**config.mk**
```make
export PLATFORM = asap7
export DESIGN_NAME = pic_host_bus_master
export DESIGN_NICKNAME = d
export VERILOG_FILES = /design/src/rtl/pic_host_pkg.sv /design/src/rtl/pic_cycle_timer.sv /design/src/rtl/pic_host_bus_master.sv
export SDC_FILE = /design/constraint.sdc
export NUM_CORES = 1
export LEC_CHECK = 0
export BUFFER_PORTS_ARGS = -buffer_cell BUFx2_ASAP7_75t_R
export CORE_AREA = 1 1 8.1 8.3
export CORNER = TC
export DETAILED_ROUTE_END_ITERATION = 8
export DIE_AREA = 0 0 9.1 9.3
export GPL_TIMING_DRIVEN = 0
export PLACE_DENSITY = 0.76
export RECOVER_POWER = 50
export SLEW_MARGIN = 20
export SYNTH_ARGS = -nofsm -noshare
export SYNTH_HDL_FRONTEND = slang
export SYNTH_SLANG_ARGS = --single-unit
```
**constraint.sdc**
```tcl
# times in ps, capacitances in fF
create_clock -name clk -period 220 [get_ports clk]
set_input_delay 22 -clock clk [delete_from_list [all_inputs] [get_ports clk]]
set_output_delay 22 -clock clk [all_outputs]
set_load 1 [all_outputs]
```
**src/rtl/pic_host_pkg.sv**
```systemverilog
// Shared types and defaults for the 8259-style host bus master.
// Holds the FSM state encoding, the phase-timer width and the default strobe/gap lengths.
package pic_host_pkg;

    localparam int unsigned CNT_W                 = 4;
    localparam int unsigned DEFAULT_STROBE_CYCLES = 2;
    localparam int unsigned DEFAULT_GAP_CYCLES    = 2;

    typedef logic [CNT_W-1:0] cnt_t;

    typedef enum logic [2:0] {
        IDLE,
        CMD_SETUP,
        CMD_STROBE,
        CMD_HOLD,
        ACK1,
        ACK_GAP,
        ACK2,
        ACK_DONE
    } state_t;

endpackage

```
**src/rtl/pic_cycle_timer.sv**
```systemverilog
// Loadable down-counter timing one strobe or gap phase.
// Loading N makes done assert on the Nth cycle after the load edge.
module pic_cycle_timer
    import pic_host_pkg::*;
(
    input  logic clk,
    input  logic reset,
    input  logic load,
    input  cnt_t load_value,
    output logic done
);

    cnt_t count;

    // NOTE: sequential state uses non-blocking assignments so every register
    // samples pre-edge values regardless of process evaluation order.
    always_ff @(posedge clk) begin
        if (reset) begin
            count <= '0;
        end else if (load) begin
            count <= load_value - cnt_t'(1);
        end else if (count != '0) begin
            count <= count - cnt_t'(1);
        end
    end

    assign done = (count == '0);

endmodule

```
**src/rtl/pic_host_bus_master.sv**
```systemverilog
// Host-side bus master for an 8259-style interrupt controller: register
// read/write cycles plus the two-pulse INTA acknowledge that fetches the vector.
module pic_host_bus_master
    import pic_host_pkg::*;
#(
    parameter int unsigned STROBE_CYCLES = DEFAULT_STROBE_CYCLES,
    parameter int unsigned GAP_CYCLES    = DEFAULT_GAP_CYCLES
) (
    input  logic       clk,
    input  logic       reset,

    input  logic       cmd_valid,
    output logic       cmd_ready,
    input  logic       cmd_write,
    input  logic       cmd_a0,
    input  logic [7:0] cmd_wdata,
    output logic       rsp_valid,
    output logic [7:0] rsp_rdata,

    input  logic       inta_enable,
    input  logic       interrupt_to_cpu,
    output logic       vector_valid,
    output logic [7:0] vector,

    output logic       chip_select_n,
    output logic       read_enable_n,
    output logic       write_enable_n,
    output logic       interrupt_acknowledge_n,
    output logic       address,
    output logic [7:0] data_bus_out,
    output logic       data_bus_oe,
    input  logic [7:0] data_bus_in
);

    state_t     state;
    state_t     state_next;
    logic       int_req;
    logic       accept;
    logic       timer_load;
    cnt_t       timer_value;
    logic       timer_done;
    logic       write_q;
    logic       addr_q;
    logic [7:0] wdata_q;
    logic [7:0] rdata_q;
    logic [7:0] vector_q;

    pic_cycle_timer u_timer (
        .clk        (clk),
        .reset      (reset),
        .load       (timer_load),
        .load_value (timer_value),
        .done       (timer_done)
    );

    // Acknowledge has priority over a host command offered in the same cycle.
    assign int_req = interrupt_to_cpu && inta_enable;
    assign accept  = cmd_valid && cmd_ready;

    always_ff @(posedge clk) begin
        if (reset) begin
            state <= IDLE;
        end else begin
            state <= state_next;
        end
    end

    // NOTE: every output of this block gets a default first so no path can
    // leave a signal unassigned and infer a latch.
    always_comb begin
        state_next              = state;
        timer_load              = 1'b0;
        timer_value             = cnt_t'(STROBE_CYCLES);
        cmd_ready               = 1'b0;
        chip_select_n           = 1'b1;
        read_enable_n           = 1'b1;
        write_enable_n          = 1'b1;
        interrupt_acknowledge_n = 1'b1;
        data_bus_oe             = 1'b0;
        rsp_valid               = 1'b0;
        vector_valid            = 1'b0;

        case (state)
            IDLE: begin
                cmd_ready = !int_req && !reset;
                if (int_req) begin
                    state_next = ACK1;
                    timer_load = 1'b1;
                end else if (cmd_valid && !reset) begin
                    state_next = CMD_SETUP;
                end
            end
            CMD_SETUP: begin
                chip_select_n = 1'b0;
                data_bus_oe   = write_q;
                state_next    = CMD_STROBE;
                timer_load    = 1'b1;
            end
            CMD_STROBE: begin
                chip_select_n  = 1'b0;
                data_bus_oe    = write_q;
                write_enable_n = !write_q;
                read_enable_n  = write_q;
                if (timer_done) begin
                    state_next = CMD_HOLD;
                end
            end
            CMD_HOLD: begin
                chip_select_n = 1'b0;
                data_bus_oe   = write_q;
                rsp_valid     = 1'b1;
                state_next    = IDLE;
            end
            ACK1: begin
                interrupt_acknowledge_n = 1'b0;
                if (timer_done) begin
                    state_next  = ACK_GAP;
                    timer_load  = 1'b1;
                    timer_value = cnt_t'(GAP_CYCLES);
                end
            end
            ACK_GAP: begin
                if (timer_done) begin
                    state_next = ACK2;
                    timer_load = 1'b1;
                end
            end
            ACK2: begin
                interrupt_acknowledge_n = 1'b0;
                if (timer_done) begin
                    state_next = ACK_DONE;
                end
            end
            ACK_DONE: begin
                vector_valid = 1'b1;
                state_next   = IDLE;
            end
            default: begin
                state_next = IDLE;
            end
        endcase
    end

    // Command fields are frozen at accept so the bus stays stable for the whole access.
    always_ff @(posedge clk) begin
        if (reset) begin
            write_q  <= 1'b0;
            addr_q   <= 1'b0;
            wdata_q  <= '0;
            rdata_q  <= '0;
            vector_q <= '0;
        end else begin
            if (accept) begin
                write_q <= cmd_write;
                addr_q  <= cmd_a0;
                wdata_q <= cmd_wdata;
            end
            if (state == CMD_STROBE && timer_done) begin
                rdata_q <= write_q ? 8'h00 : data_bus_in;
            end
            if (state == ACK2 && timer_done) begin
                vector_q <= data_bus_in;
            end
        end
    end

    assign address      = addr_q;
    assign data_bus_out = wdata_q;
    assign rsp_rdata    = rdata_q;
    assign vector       = vector_q;

endmodule

```
After elaboration in Yosys (flattened, before gate mapping)
Index checks and enable logic that the tools add are counted.
{"block": "classes", "n_addsub": 1, "n_eq_ne": 12, "n_mux": 21, "n_reduce_logical": 19}
{"cell": "$pmux 3 s7", "n": 1}
{"cell": "$mux 3", "n": 6}
{"cell": "$eq 3x3->1 const B", "n": 4}
{"cell": "$mux 1", "n": 12}
{"cell": "$mux 8", "n": 1}
{"cell": "$ne 2x2->1 const B", "n": 4}
{"cell": "$reduce_or 2->1", "n": 4}
{"cell": "$eq 3x2->1 const B", "n": 2}
{"cell": "$logic_and 1x1->1", "n": 6}
{"cell": "$reduce_and 5->1", "n": 1}
{"cell": "$logic_not 4->1", "n": 1}
{"cell": "$reduce_bool 4->1", "n": 1}
{"cell": "$sub 4x1->4 const B", "n": 1}
{"cell": "$eq 3x1->1 const B", "n": 1}
{"cell": "$logic_not 1->1", "n": 3}
{"cell": "$logic_not 3->1", "n": 1}
{"cell": "$ne 3x3->1 const B", "n": 1}
{"cell": "$pmux 1 s3", "n": 1}
{"cell": "$reduce_or 3->1", "n": 1}
{"cell": "$reduce_bool 2->1", "n": 1}
{"block": "word_totals", "regBits": 33}

Longest topological paths before layout
Gate-level depths: netlist of run 1.
{"block": "logic_depth", "depth_word": 5, "depth_mapped": 7, "depth_no_buf": 5}

By module
A second synthesis of run 1 with hierarchy kept.
{"block": "hier_totals", "cells_unflattened": 191, "area_unflattened_um2": 23.780}
{"mod": "pic_host_bus_master", "instances": 1, "cells_each": 161, "area_per_inst_um2": 19.975}
{"mod": "pic_cycle_timer", "instances": 1, "cells_each": 30, "area_per_inst_um2": 3.805}

Worst setup path after synthesis of run 1
OpenSTA, ideal clock, no wires.
{"block": "synth_timing", "kind": "reg-to-reg", "from": "register u_timer.count[0]", "to": "register vector_q[5] (netlist: vector[5])", "arrival_ps": 218.4, "t_required_ps": 199.9, "path_slack_ps": -18.5, "stages_incl_launch_ff": 8, "path_buffers": 2, "synth_period_minus_slack_ps": 238.5, "cell_sequence": "DFFHQNx1 -> AND3x4 -> NAND2x2 -> OR3x1 -> BUFx6f -> BUFx12f -> NAND2x1 -> OA211x2"}
{"block": "synth_via", "elab_chain_cells": 2}
{"item": "start, declared", "line": "pic_cycle_timer.sv:13", "text": "cnt_t count;"}
{"item": "start signal, assigned", "line": "pic_cycle_timer.sv:21", "text": "count <= load_value - cnt_t'(1);"}
{"item": "start signal, assigned", "line": "pic_cycle_timer.sv:23", "text": "count <= count - cnt_t'(1);"}
{"item": "$logic_not 4->1", "line": "pic_cycle_timer.sv:27", "text": "assign done = (count == '0);"}
{"item": "$logic_and 1x1->1", "line": "pic_host_bus_master.sv:161", "text": "if (state == ACK2 && timer_done) begin"}
{"item": "end signal, assigned", "line": "pic_host_bus_master.sv:162", "text": "vector_q <= data_bus_in;"}
{"item": "end, declared", "line": "pic_host_bus_master.sv:46", "text": "logic [7:0] vector_q;"}
No other way between the ends.
A chain may end at the register's enable or synchronous reset.

Final worst setup path of run 1
{"block": "layout_timing", "from": "register state[2]", "to": "output port read_enable_n"}
{"block": "layout_via", "elab_chain_cells": 2}
{"item": "start, declared", "line": "pic_host_bus_master.sv:35", "text": "state_t state;"}
{"item": "start signal, assigned", "line": "pic_host_bus_master.sv:64", "text": "state <= state_next;"}
{"item": "$eq 3x2->1", "line": "pic_host_bus_master.sv:83", "text": "case (state)"}
{"item": "$mux 1", "line": "pic_host_bus_master.sv:83"}
{"item": "end, declared", "line": "pic_host_bus_master.sv:26", "text": "output logic read_enable_n,"}
No other way between the ends.

==> results of run 1 <==
==> cells by family (layout without fill, tap and decap cells) <==
kind of cell    count (synthesis)  in the layout  share of synthesized area [%]
flops                          33             33                          42.31
simple gates                   57             57                          26.47
buf+inv                        43            142                          12.37
xor+xnor                        1              1                         0.7051
compound gates                 38             38                          18.14
==> where the power goes <==
group          switching [W]  total [W]  leakage [nW]  internal, W
clock              0.0000612  0.0000988         0.622    0.0000377
combinational       0.000140   0.000325          26.3     0.000184
sequential         0.0000208   0.000250          7.36     0.000229
==> final cells by class <==
class                   count  area (um2)
multi-input cells          96       10.95
plain buffers              11       1.414
clock inverters             1     0.07290
repair buffers             91       7.377
clock buffers               7      0.5540
inverters                  32       1.502
flip-flops and latches     33       9.637
fillers                   257       16.64
well taps                  52       1.516
==> layer usage <==
layer	routed length, um	share of wire (%)	vias to the layer above
M1	-	-	764
M2	177	38	955
M3	223	48	106
M4	47	10	26
M5	18	3.9	0
M6	0	0	0
M7	0	0	-
==> cells in the mapped netlist <==
cell       n
DFFHQNx1  33
INVx1     30
AND2x2    14
AO21x1    13
NAND2x1   11
OA211x2   11
NOR3x1    10
AO32x1     8
AND3x1     6
BUFx2      6
NOR2x1     5
OR3x1      3
AND4x1     2
AOI21x1    2
BUFx12f    2
BUFx6f     2
NAND2x2    2
OA21x2     2
AND3x4     1
AND4x2     1
AO221x2    1
AOI211x1   1
BUFx4f     1
INVx2      1
INVx3      1
OR2x2      1
OR4x1      1
XNOR2x2    1
==> worst paths after layout <==
| kind | to | startpoint | slack, ps |
|---|---|---|---|
| max | read_enable_n | state[2] | -12 |
| min | u_timer.count[2] | reset | 2 |
| max reg2reg | vector[5] | u_timer.count[2] | -12 |
| min reg2reg | rsp_rdata[6] | rsp_rdata[6] | 66 |
==> critical path, cell delays in order, from the launching register on <==
cell	delay [ps]
DFFHQNx2	77
BUFx3	27
AND3x4	23
NAND2x1	10
BUFx3	21
==> per-stage QoR <==
stage / std cells / hold WS [ps]
floorplan: 172 / 30.20
global route: 323 / 0.4581
finish: 323 / 2.380
global placement: 278 / 46.76
CTS: 313 / 2.291
detailed placement: 278 / 47.16
==> state kept, by name, summed over array words and instances, names as in the netlist <==
signal	flops
data_bus_out	8
rsp_rdata	8
vector	8
u_timer.count	4
state	3
address	1
write_q	1
==> repair_timing <==
| action | CTS | global route |
|---|---|---|
| hold endpoints to repair | 18 | 0 |
| hold buffers | 18 | 0 |
| gates cloned | 0 | 1 |
| resized for setup | 13 | 18 |
| setup buffers | 9 | 9 |
| pin swaps | 3 | 19 |
| endpoints found under the setup margin | 34 | 32 |
==> out/results.ini, run 1 <==
[status]
outcome=finished, violations left
failing_checks=negative setup slack

[placed_design]
port_buffers=54
detailed_place.area_um2=28.20
detailed_place_hpwl_um=322.3
gp_congestion=0.5130
post_place_setup_slack_ps=-26.43

[floorplanning]
die_height_um=9.300
design.die.area_um2=84.63
core_footprint_um2=49.66
fp.dieW_um=9.100
pin_count=56
row_count=26
floorplan.initialDensity_pct=45.80

[timing]
fmax_mhz=4303
final_critical_path_setup_slack_ps=-12.37
setup_viol=24
finalWorstPathRequiredPeriod_ps=232.4
timing.setup.tns_ps=-143.1
final_max_slew_viol_count=0
worst_pin_slew_ps=66.71
slew-limit-headroom_pct=79.15
worst_clock_skew_ps=4.046
final_hold_viol_count=0
unrepaired_setup_endpoints_after_global_routing=true
timing.final.crit_share_pct=105.6

[clock_tree]
htree_levels=2
clockRootBuffer=BUFx2
clk_path_buf_depth=2
cts_tree=done
clkLatencyLatePin_ps=51
cts_buffers=5
clkSinkCount=33
clk_pin_slew_ps=32

[power_and_ir_drop]
power-per-cell-area_mw_per_mm2=20390
vdd_ir_drop_max_mv=5.183
p_leak_nw=34.29
power_w=0.0006733

[logic_synthesis]
synthesis.nets=195
ys_seq_elements=33
syn-instance-count=172
synthDominantAreaCellType=DFFHQNx1
synth_area_leaders=DFFHQNx1 (42%), NOR3x1 (7.1%), INVx1 (5.8%), OA211x2 (5.6%), AND2x2 (5.4%)
synth_area_per_cell_um2=0.1322
synthesis.yosys.warnings=1
yosysTopAreaCellShare_pct=42.31
synth_seq_area_share_pct=42.31
synth_area_um2=22.75
synth_cell_types=28

[route]
dr_total_vias=1851
route.detailed.drc=0
drtAntennaViolNets=0
drt_first_pass_iters=3
detailedRoute.firstIterationViolations=21
via_per_inst=5.731
route.final.wire_length_um=466
routedWlPerCell_um=1.443

[cells_and_area]
layout.core_utilization_pct=66.50
nNetsFinal=293
most-common-layout-cells=BUFx2 (76), DFFHQNx1 (32), INVx1 (29)
design_area_um2=33.02
final_layout_size_suffix_gt1_share_pct=57.56
diodes=0
area_growth_syn_to_layout_pct=45.19
final_common_cell=BUFx2

[critical_path]
cp_data_required_time_ps=198
worst_setup_ep_type=output pin
arrival_ps=210
worst-path-max-fanout=4
critPathKind=flop to output pin
worst_reg2reg_path_depth=7
setup.worst_path.start_class=flop

[global_route]
number_of_global_route_vias_before_repair=1731
grt_use_m2_pct=13.93
grt_usage_pct=6.727
grt_overflow_total=0
grt_max_degree=11
groute.layer.m4.usage_pct=3.924
grt_first_pass_wirelength_um=738
busiest_layer=M2
use_m3_pct=13.10

[job]
max_cap_violations=0

[hold_path]
min-delay-path-class=input port to flop
whs_path_depth=3

No activity file was read; power rests on OpenSTA's default activity.
==> inputs of run 2 (changes only) <==
==> constraint.sdc (replaced) <==
# times in ps, capacitances in fF
create_clock -name clk -period 220 [get_ports clk]
set_input_delay 0 -clock clk [delete_from_list [all_inputs] [get_ports clk]]
set_output_delay 0 -clock clk [all_outputs]
set_load 1 [all_outputs]
==> run 2 against run 1 <==
Net effect:
- the run still ends with negative setup slack unresolved
- non-clock buffer count up 27
- combinational power fell by 2%
- clock skew rose by 0.39 ps
- utilization grew 2.0 points
- clock power fell by 0.8%
- count of clock-buffer cells in the layout unchanged
- total power fell by 1.3%
- routed wire length rose by 8.6%
- critical path type is now flop to flop
- largest power group unchanged
==> out/results.ini, run 2 (same netlist as run 1, synthesis figures left out) <==
[clock_tree]
cts_buffers=5  ; unchanged
clockRootBuffer=BUFx2
clkLatencyLatePin_ps=51  ; about the same
cts_tree=done
clkSinkCount=33  ; unchanged
clk_pin_slew_ps=31  ; about the same
clk_path_buf_depth=2  ; unchanged
htree_levels=2  ; unchanged

[timing]
final_hold_viol_count=0  ; unchanged
timing.final.crit_share_pct=102.4  ; -3.2 points
finalWorstPathRequiredPeriod_ps=225.4  ; -6.998 ps
final_max_slew_viol_count=0  ; unchanged
unrepaired_setup_endpoints_after_global_routing=true
holdWs_ps=1.440  ; -0.9402 ps
final_critical_path_setup_slack_ps=-5.375  ; +6.998 ps
worst_pin_slew_ps=66.99  ; +0.2805 ps
slew-limit-headroom_pct=79.06  ; -0.088 points
worst_clock_skew_ps=4.437  ; +0.3908 ps
fmax_mhz=4437  ; +3.1%
setup_viol=10  ; -58%

[route]
route.final.wire_length_um=506  ; +8.6%
routedWlPerCell_um=1.446  ; +0.21%
route.detailed.drc=0  ; unchanged
dr_total_vias=1988  ; +7.4%
drt_first_pass_iters=2  ; -1
detailedRoute.firstIterationViolations=32  ; +52%
drtAntennaViolNets=0  ; unchanged
via_per_inst=5.680  ; -0.88%

[status]
outcome=finished, violations left
failing_checks=negative setup slack

[critical_path]
cp_slowest_cell=DFFHQNx2
setup.worst_path.start_class=flop
max_stage_delay_ps=70  ; -7 ps
timing.critical_path.max_delay_family=simple AND/OR/NAND/NOR gates
critPathKind=flop to flop
arrival_ps=274  ; +64 ps
worst-path-max-fanout=6  ; +2
worst_setup_ep_type=flop
cp_data_required_time_ps=269  ; +71 ps
critical_path_buf_inv_count=1  ; -1
cells_along_the_critical_path=AND2x2 -> AND4x2 -> BUFx6f -> NOR3x1 -> AO21x1

[floorplanning]
row_count=26  ; unchanged
die_height_um=9.300  ; unchanged
floorplan.initialDensity_pct=45.80  ; unchanged
fp.dieW_um=9.100  ; unchanged
design.die.area_um2=84.63  ; unchanged
pin_count=56  ; unchanged
core_footprint_um2=49.66  ; unchanged

[placed_design]
detailed_place.area_um2=28.20  ; unchanged
gp_congestion=0.5130  ; unchanged
port_buffers=54  ; unchanged
detailed_place_hpwl_um=322.3  ; unchanged

[cells_and_area]
diodes=0  ; unchanged
layout.core_utilization_pct=68.50  ; +2.0 points
nNetsFinal=320  ; +9.2%
footprint_of_the_multi_input_gates_um2=10.56  ; -3.6%
most-common-layout-cells=BUFx2 (118), DFFHQNx1 (32), INVx1 (30)
final_common_cell=BUFx2
fill_cells=243  ; -5.4%
area_growth_syn_to_layout_pct=49.55
design_area_um2=34.02  ; +3.0%
final_layout_size_suffix_gt1_share_pct=59.40  ; +1.8 points
seqCellArea_um2=9.637  ; unchanged

[global_route]
grt_max_degree=17  ; +6
grt_first_pass_wirelength_um=805  ; +9.1%
grt_overflow_total=0  ; unchanged
grt_usage_pct=7.396  ; +0.67 points
number_of_global_route_vias_before_repair=1929  ; +11%

[job]
max_cap_violations=0  ; unchanged

[hold_path]
min-delay-path-class=input port to flop

[power_and_ir_drop]
vdd_ir_drop_max_mv=4.985  ; -3.8%
power-per-cell-area_mw_per_mm2=19530  ; -4.2%
p_leak_nw=32.89  ; -4.1%

-- run 2: cell count changes in the layout (fill, tap and decap cells not counted), moves of 3 or more --
cell / before / now
BUFx2: 76 / 118
BUFx3: 20 / 9
BUFx6f: 9 / 6
NAND2x1: 6 / 10
NAND2x2: 7 / 3
-- run 2: layout make-up --
class	count	area share, %
inverters	32	4.329
plain buffers	10	3.472
well taps	52	4.458
flip-flops and latches	33	28.33
clock buffers	7	1.629
multi-input cells	96	31.03
clock inverters	1	0.2143
repair buffers	119	26.53
-- run 2: layer usage --
layer  track usage [%]  up-vias  wire length [um]
M7                   0        -                 0
M6                   0        0                 0
M5               2.402        0                19
M4               3.974       27                55
M3               15.43      113               257
M2               14.12     1030               174
M1                   -      818                 -
-- run 2: where the power goes --
group / total [W] / internal, W / switching (W)
sequential: 0.000249 / 0.000229 / 0.0000201
combinational: 0.000317 / 0.000178 / 0.000139
clock: 0.0000980 / 0.0000377 / 0.0000604
total: 0.000664 / 0.000445 / 0.000219
-- run 2: path summary, 6_finish.rpt --
| kind | start | endpoint | slack (ps) | cells past startpoint |
|---|---|---|---|---|
| worst max-delay path | state[2] | address | -5 | 5 |
| worst min-delay path | data_bus_in[1] | rsp_rdata[1] | 1 | 4 |
| worst max register to register | state[2] | address | -5 | 5 |
| worst min register to register | rsp_rdata[6] | rsp_rdata[6] | 66 | 2 |
-- run 2: worst min-delay path, delay by kind of cell --
kind                   cells  cell delay, ps
buffers and inverters      2              33
AND/OR/NAND/NOR            1              19
AO/OA/AOI/OAI              1              18
-- run 2: timing repair --
| action | CTS | global route |
|---|---|---|
| hold buffers | 50 | 3 |
| setup buffers | 6 | 5 |
| resized for setup | 5 | 8 |
| hold endpoints to repair | 31 | 3 |
| pin swaps | 3 | 1 |
| cloned | 0 | 1 |
| endpoints found under the setup margin | 28 | 25 |
-- run 2: through the flow --
stage	std cells	power [W]	setup WS, ps	TNS (ps)
after floorplan	172	0.0004455	-16.42	-32.84
after global placement	278	0.0004944	-26.92	-319.5
after detailed placement	278	0.0004959	-26.43	-318.0
after CTS	341	0.0006326	-1.104	-1.104
after global routing	350	0.0006840	-11.58	-133.7
final	350	0.0006644	-5.375	-34.78
==> inputs of run 3 (changes only) <==
--- a/config.mk
+++ b/config.mk
@@ -13,6 +13,7 @@
 export GPL_TIMING_DRIVEN = 0
 export PLACE_DENSITY = 0.76
 export RECOVER_POWER = 50
+export SETUP_SLACK_MARGIN = 20.0
 export SLEW_MARGIN = 20
 export SYNTH_ARGS = -nofsm -noshare
 export SYNTH_HDL_FRONTEND = slang
==> run 3 against run 2 <==
Net effect:
- cell count is 3.4% higher
- first-iteration DRC count decreased by 50%
- cell area increased by 5.8%
- utilization is 4.0 points higher
- routed wire length is 8.7% higher
- non-clock buffer count is 12 higher
- critical path type unchanged
- largest cell class is now buffers
- largest power group unchanged
- sequential share of layout area decreased by 1.5 points
- the flow still finishes with violations (negative setup slack)
- clock power is 1% higher
==> out/results.ini, run 3 (same netlist as run 1, synthesis figures left out) <==
[timing]
fmax_mhz=4406  ; -0.71%
worst_clock_skew_ps=3.876  ; -0.5605 ps
setup_viol=18  ; +8
final_max_slew_viol_count=0  ; unchanged
slew-limit-headroom_pct=74.70  ; -4.4 points
timing.final.crit_share_pct=103.2  ; +0.73 points
final_hold_viol_count=0  ; unchanged
final_critical_path_setup_slack_ps=-6.985  ; -1.610 ps
unrepaired_setup_endpoints_after_global_routing=true
worst_pin_slew_ps=80.94  ; +13.95 ps
holdWs_ps=1.910  ; +0.4704 ps
finalWorstPathRequiredPeriod_ps=227.0  ; +1.610 ps

[global_route]
number_of_global_route_vias_before_repair=1998  ; +3.6%
grt_first_pass_wirelength_um=860  ; +6.8%
grt_usage_pct=8.076  ; +0.68 points
grt_overflow_total=0  ; unchanged
grt_max_degree=11  ; -6

[clock_tree]
clk_pin_slew_ps=31  ; about the same
clkSinkCount=33  ; unchanged
clk_path_buf_depth=2  ; unchanged
clockRootBuffer=BUFx2
cts_tree=done
clkLatencyLatePin_ps=51  ; about the same
cts_buffers=5  ; unchanged
htree_levels=2  ; unchanged

[cells_and_area]
area_growth_syn_to_layout_pct=58.20
most-common-layout-cells=BUFx2 (115), DFFHQNx1 (31), INVx1 (30)
seqCellArea_um2=9.652  ; +0.15%
fill_cells=227  ; -6.6%
diodes=0  ; unchanged
final_common_cell=BUFx2
final_layout_size_suffix_gt1_share_pct=62.58  ; +3.2 points
nNetsFinal=332  ; +3.8%
layout.core_utilization_pct=72.46  ; +4.0 points
footprint_of_the_multi_input_gates_um2=10.99  ; +4.1%

[critical_path]
cp_slowest_cell=DFFHQNx1
worst_setup_ep_type=flop
worst-path-max-fanout=6  ; unchanged
cells_along_the_critical_path=AND3x4 -> NAND2x2 -> OR3x1 -> BUFx6f -> BUFx12f -> NAND2x2 -> OA211x2
critical_path_buf_inv_count=2  ; +1
timing.critical_path.max_delay_family=simple AND/OR/NAND/NOR gates
arrival_ps=268  ; -7 ps
max_stage_delay_ps=62  ; -7 ps
critPathKind=flop to flop
setup.worst_path.start_class=flop
cp_data_required_time_ps=261  ; -8 ps
crit_path_frequent_cell=NAND2x2

[power_and_ir_drop]
vdd_ir_drop_max_mv=4.881  ; -2.1%
p_leak_nw=36.76  ; +12%
power-per-cell-area_mw_per_mm2=19820  ; +1.5%

[route]
via_per_inst=5.680  ; about the same
drt_first_pass_iters=2  ; unchanged
drtAntennaViolNets=0  ; unchanged
dr_total_vias=2056  ; +3.4%
route.final.wire_length_um=550  ; +8.7%
detailedRoute.firstIterationViolations=16  ; -50%
route.detailed.drc=0  ; unchanged
routedWlPerCell_um=1.519  ; +5.1%

[placed_design]
detailed_place_hpwl_um=323  ; +0.22%
gp_congestion=0.5181  ; +0.99%
port_buffers=54  ; unchanged

[job]
max_cap_violations=0  ; unchanged

[floorplanning]
die_height_um=9.300  ; unchanged
core_footprint_um2=49.66  ; unchanged
fp.dieW_um=9.100  ; unchanged
floorplan.initialDensity_pct=45.80  ; unchanged
design.die.area_um2=84.63  ; unchanged
row_count=26  ; unchanged
pin_count=56  ; unchanged

[status]
outcome=finished, violations left
failing_checks=negative setup slack

[hold_path]
min-delay-path-class=input port to flop

## run 3: cell count changes in the layout (fill, tap and decap cells not counted), moves of 2 or more
cell | before | now
BUFx6f | 6 | 9
BUFx2 | 118 | 115
BUFx4f | 2 | 4
NOR3x1 | 10 | 8
NOR3x2 | 0 | 2
BUFx3 | 9 | 17
## run 3: path summary, 6_finish.rpt
check,startpoint,to,cells past startpoint,slack [ps]
min reg2reg,rsp_rdata[6],rsp_rdata[6],2,67
min,data_bus_in[4],rsp_rdata[4],4,2
max,u_timer.count[2],vector[5],7,-7
max reg2reg,u_timer.count[2],vector[5],7,-7
## run 3: through the flow
stage | area, um2 | worst slack (ps) | setup TNS (ps) | cells | total power, W
after global placement | 28.47 | -25.70 | -101.4 | 278 | 0.0005052
after detailed placement | 28.47 | -25.91 | -105.3 | 278 | 0.0005064
after CTS | 34.93 | -3.016 | -28.53 | 352 | 0.0006724
after floorplan | 23.02 | -16.31 | -32.62 | 172 | 0.0004553
after global routing | 35.98 | -12.11 | -175.6 | 362 | 0.0007346
final | 35.98 | -6.985 | -78.44 | 362 | 0.0007131
## run 3: report_power, final
| group | switching, W | total, W | leakage (nW) | internal, W |
|---|---|---|---|---|
| Combinational | 0.000150 | 0.000364 | 28.7 | 0.000213 |
| Clock | 0.0000617 | 0.0000994 | 0.622 | 0.0000377 |
| Sequential | 0.0000209 | 0.000250 | 7.41 | 0.000229 |
## run 3: cell type report
type | count | area share (%)
Multi-Input combinational cell | 96 | 30.55
Timing Repair Buffer | 130 | 28.57
Buffer | 11 | 4.011
Sequential cell | 33 | 26.82
Tap cell | 52 | 4.214
Clock inverter | 1 | 0.2026
Inverter | 32 | 4.092
Clock buffer | 7 | 1.540
## run 3: metal layers
layer  GRT usage (%)  wire (um)
M2             15.30        193
M3             16.72        280
M4             3.873         46
M5             3.403         29
M6                 0          0
M7                 0          0
## run 3: what timing repair did
| action | in CTS | in global routing |
|---|---|---|
| hold buffers | 50 | 2 |
| setup buffers | 14 | 8 |
| pin swaps | 12 | 6 |
| hold endpoints to repair | 30 | 2 |
| gates cloned | 2 | 0 |
| resized for setup | 15 | 5 |
| endpoints found under the setup margin | 33 | 38 |
## run 3: worst min-delay path, stage by stage
cell and delay (ps):
BUFx2 15, BUFx2 18, AND2x2 19, AO32x1 19
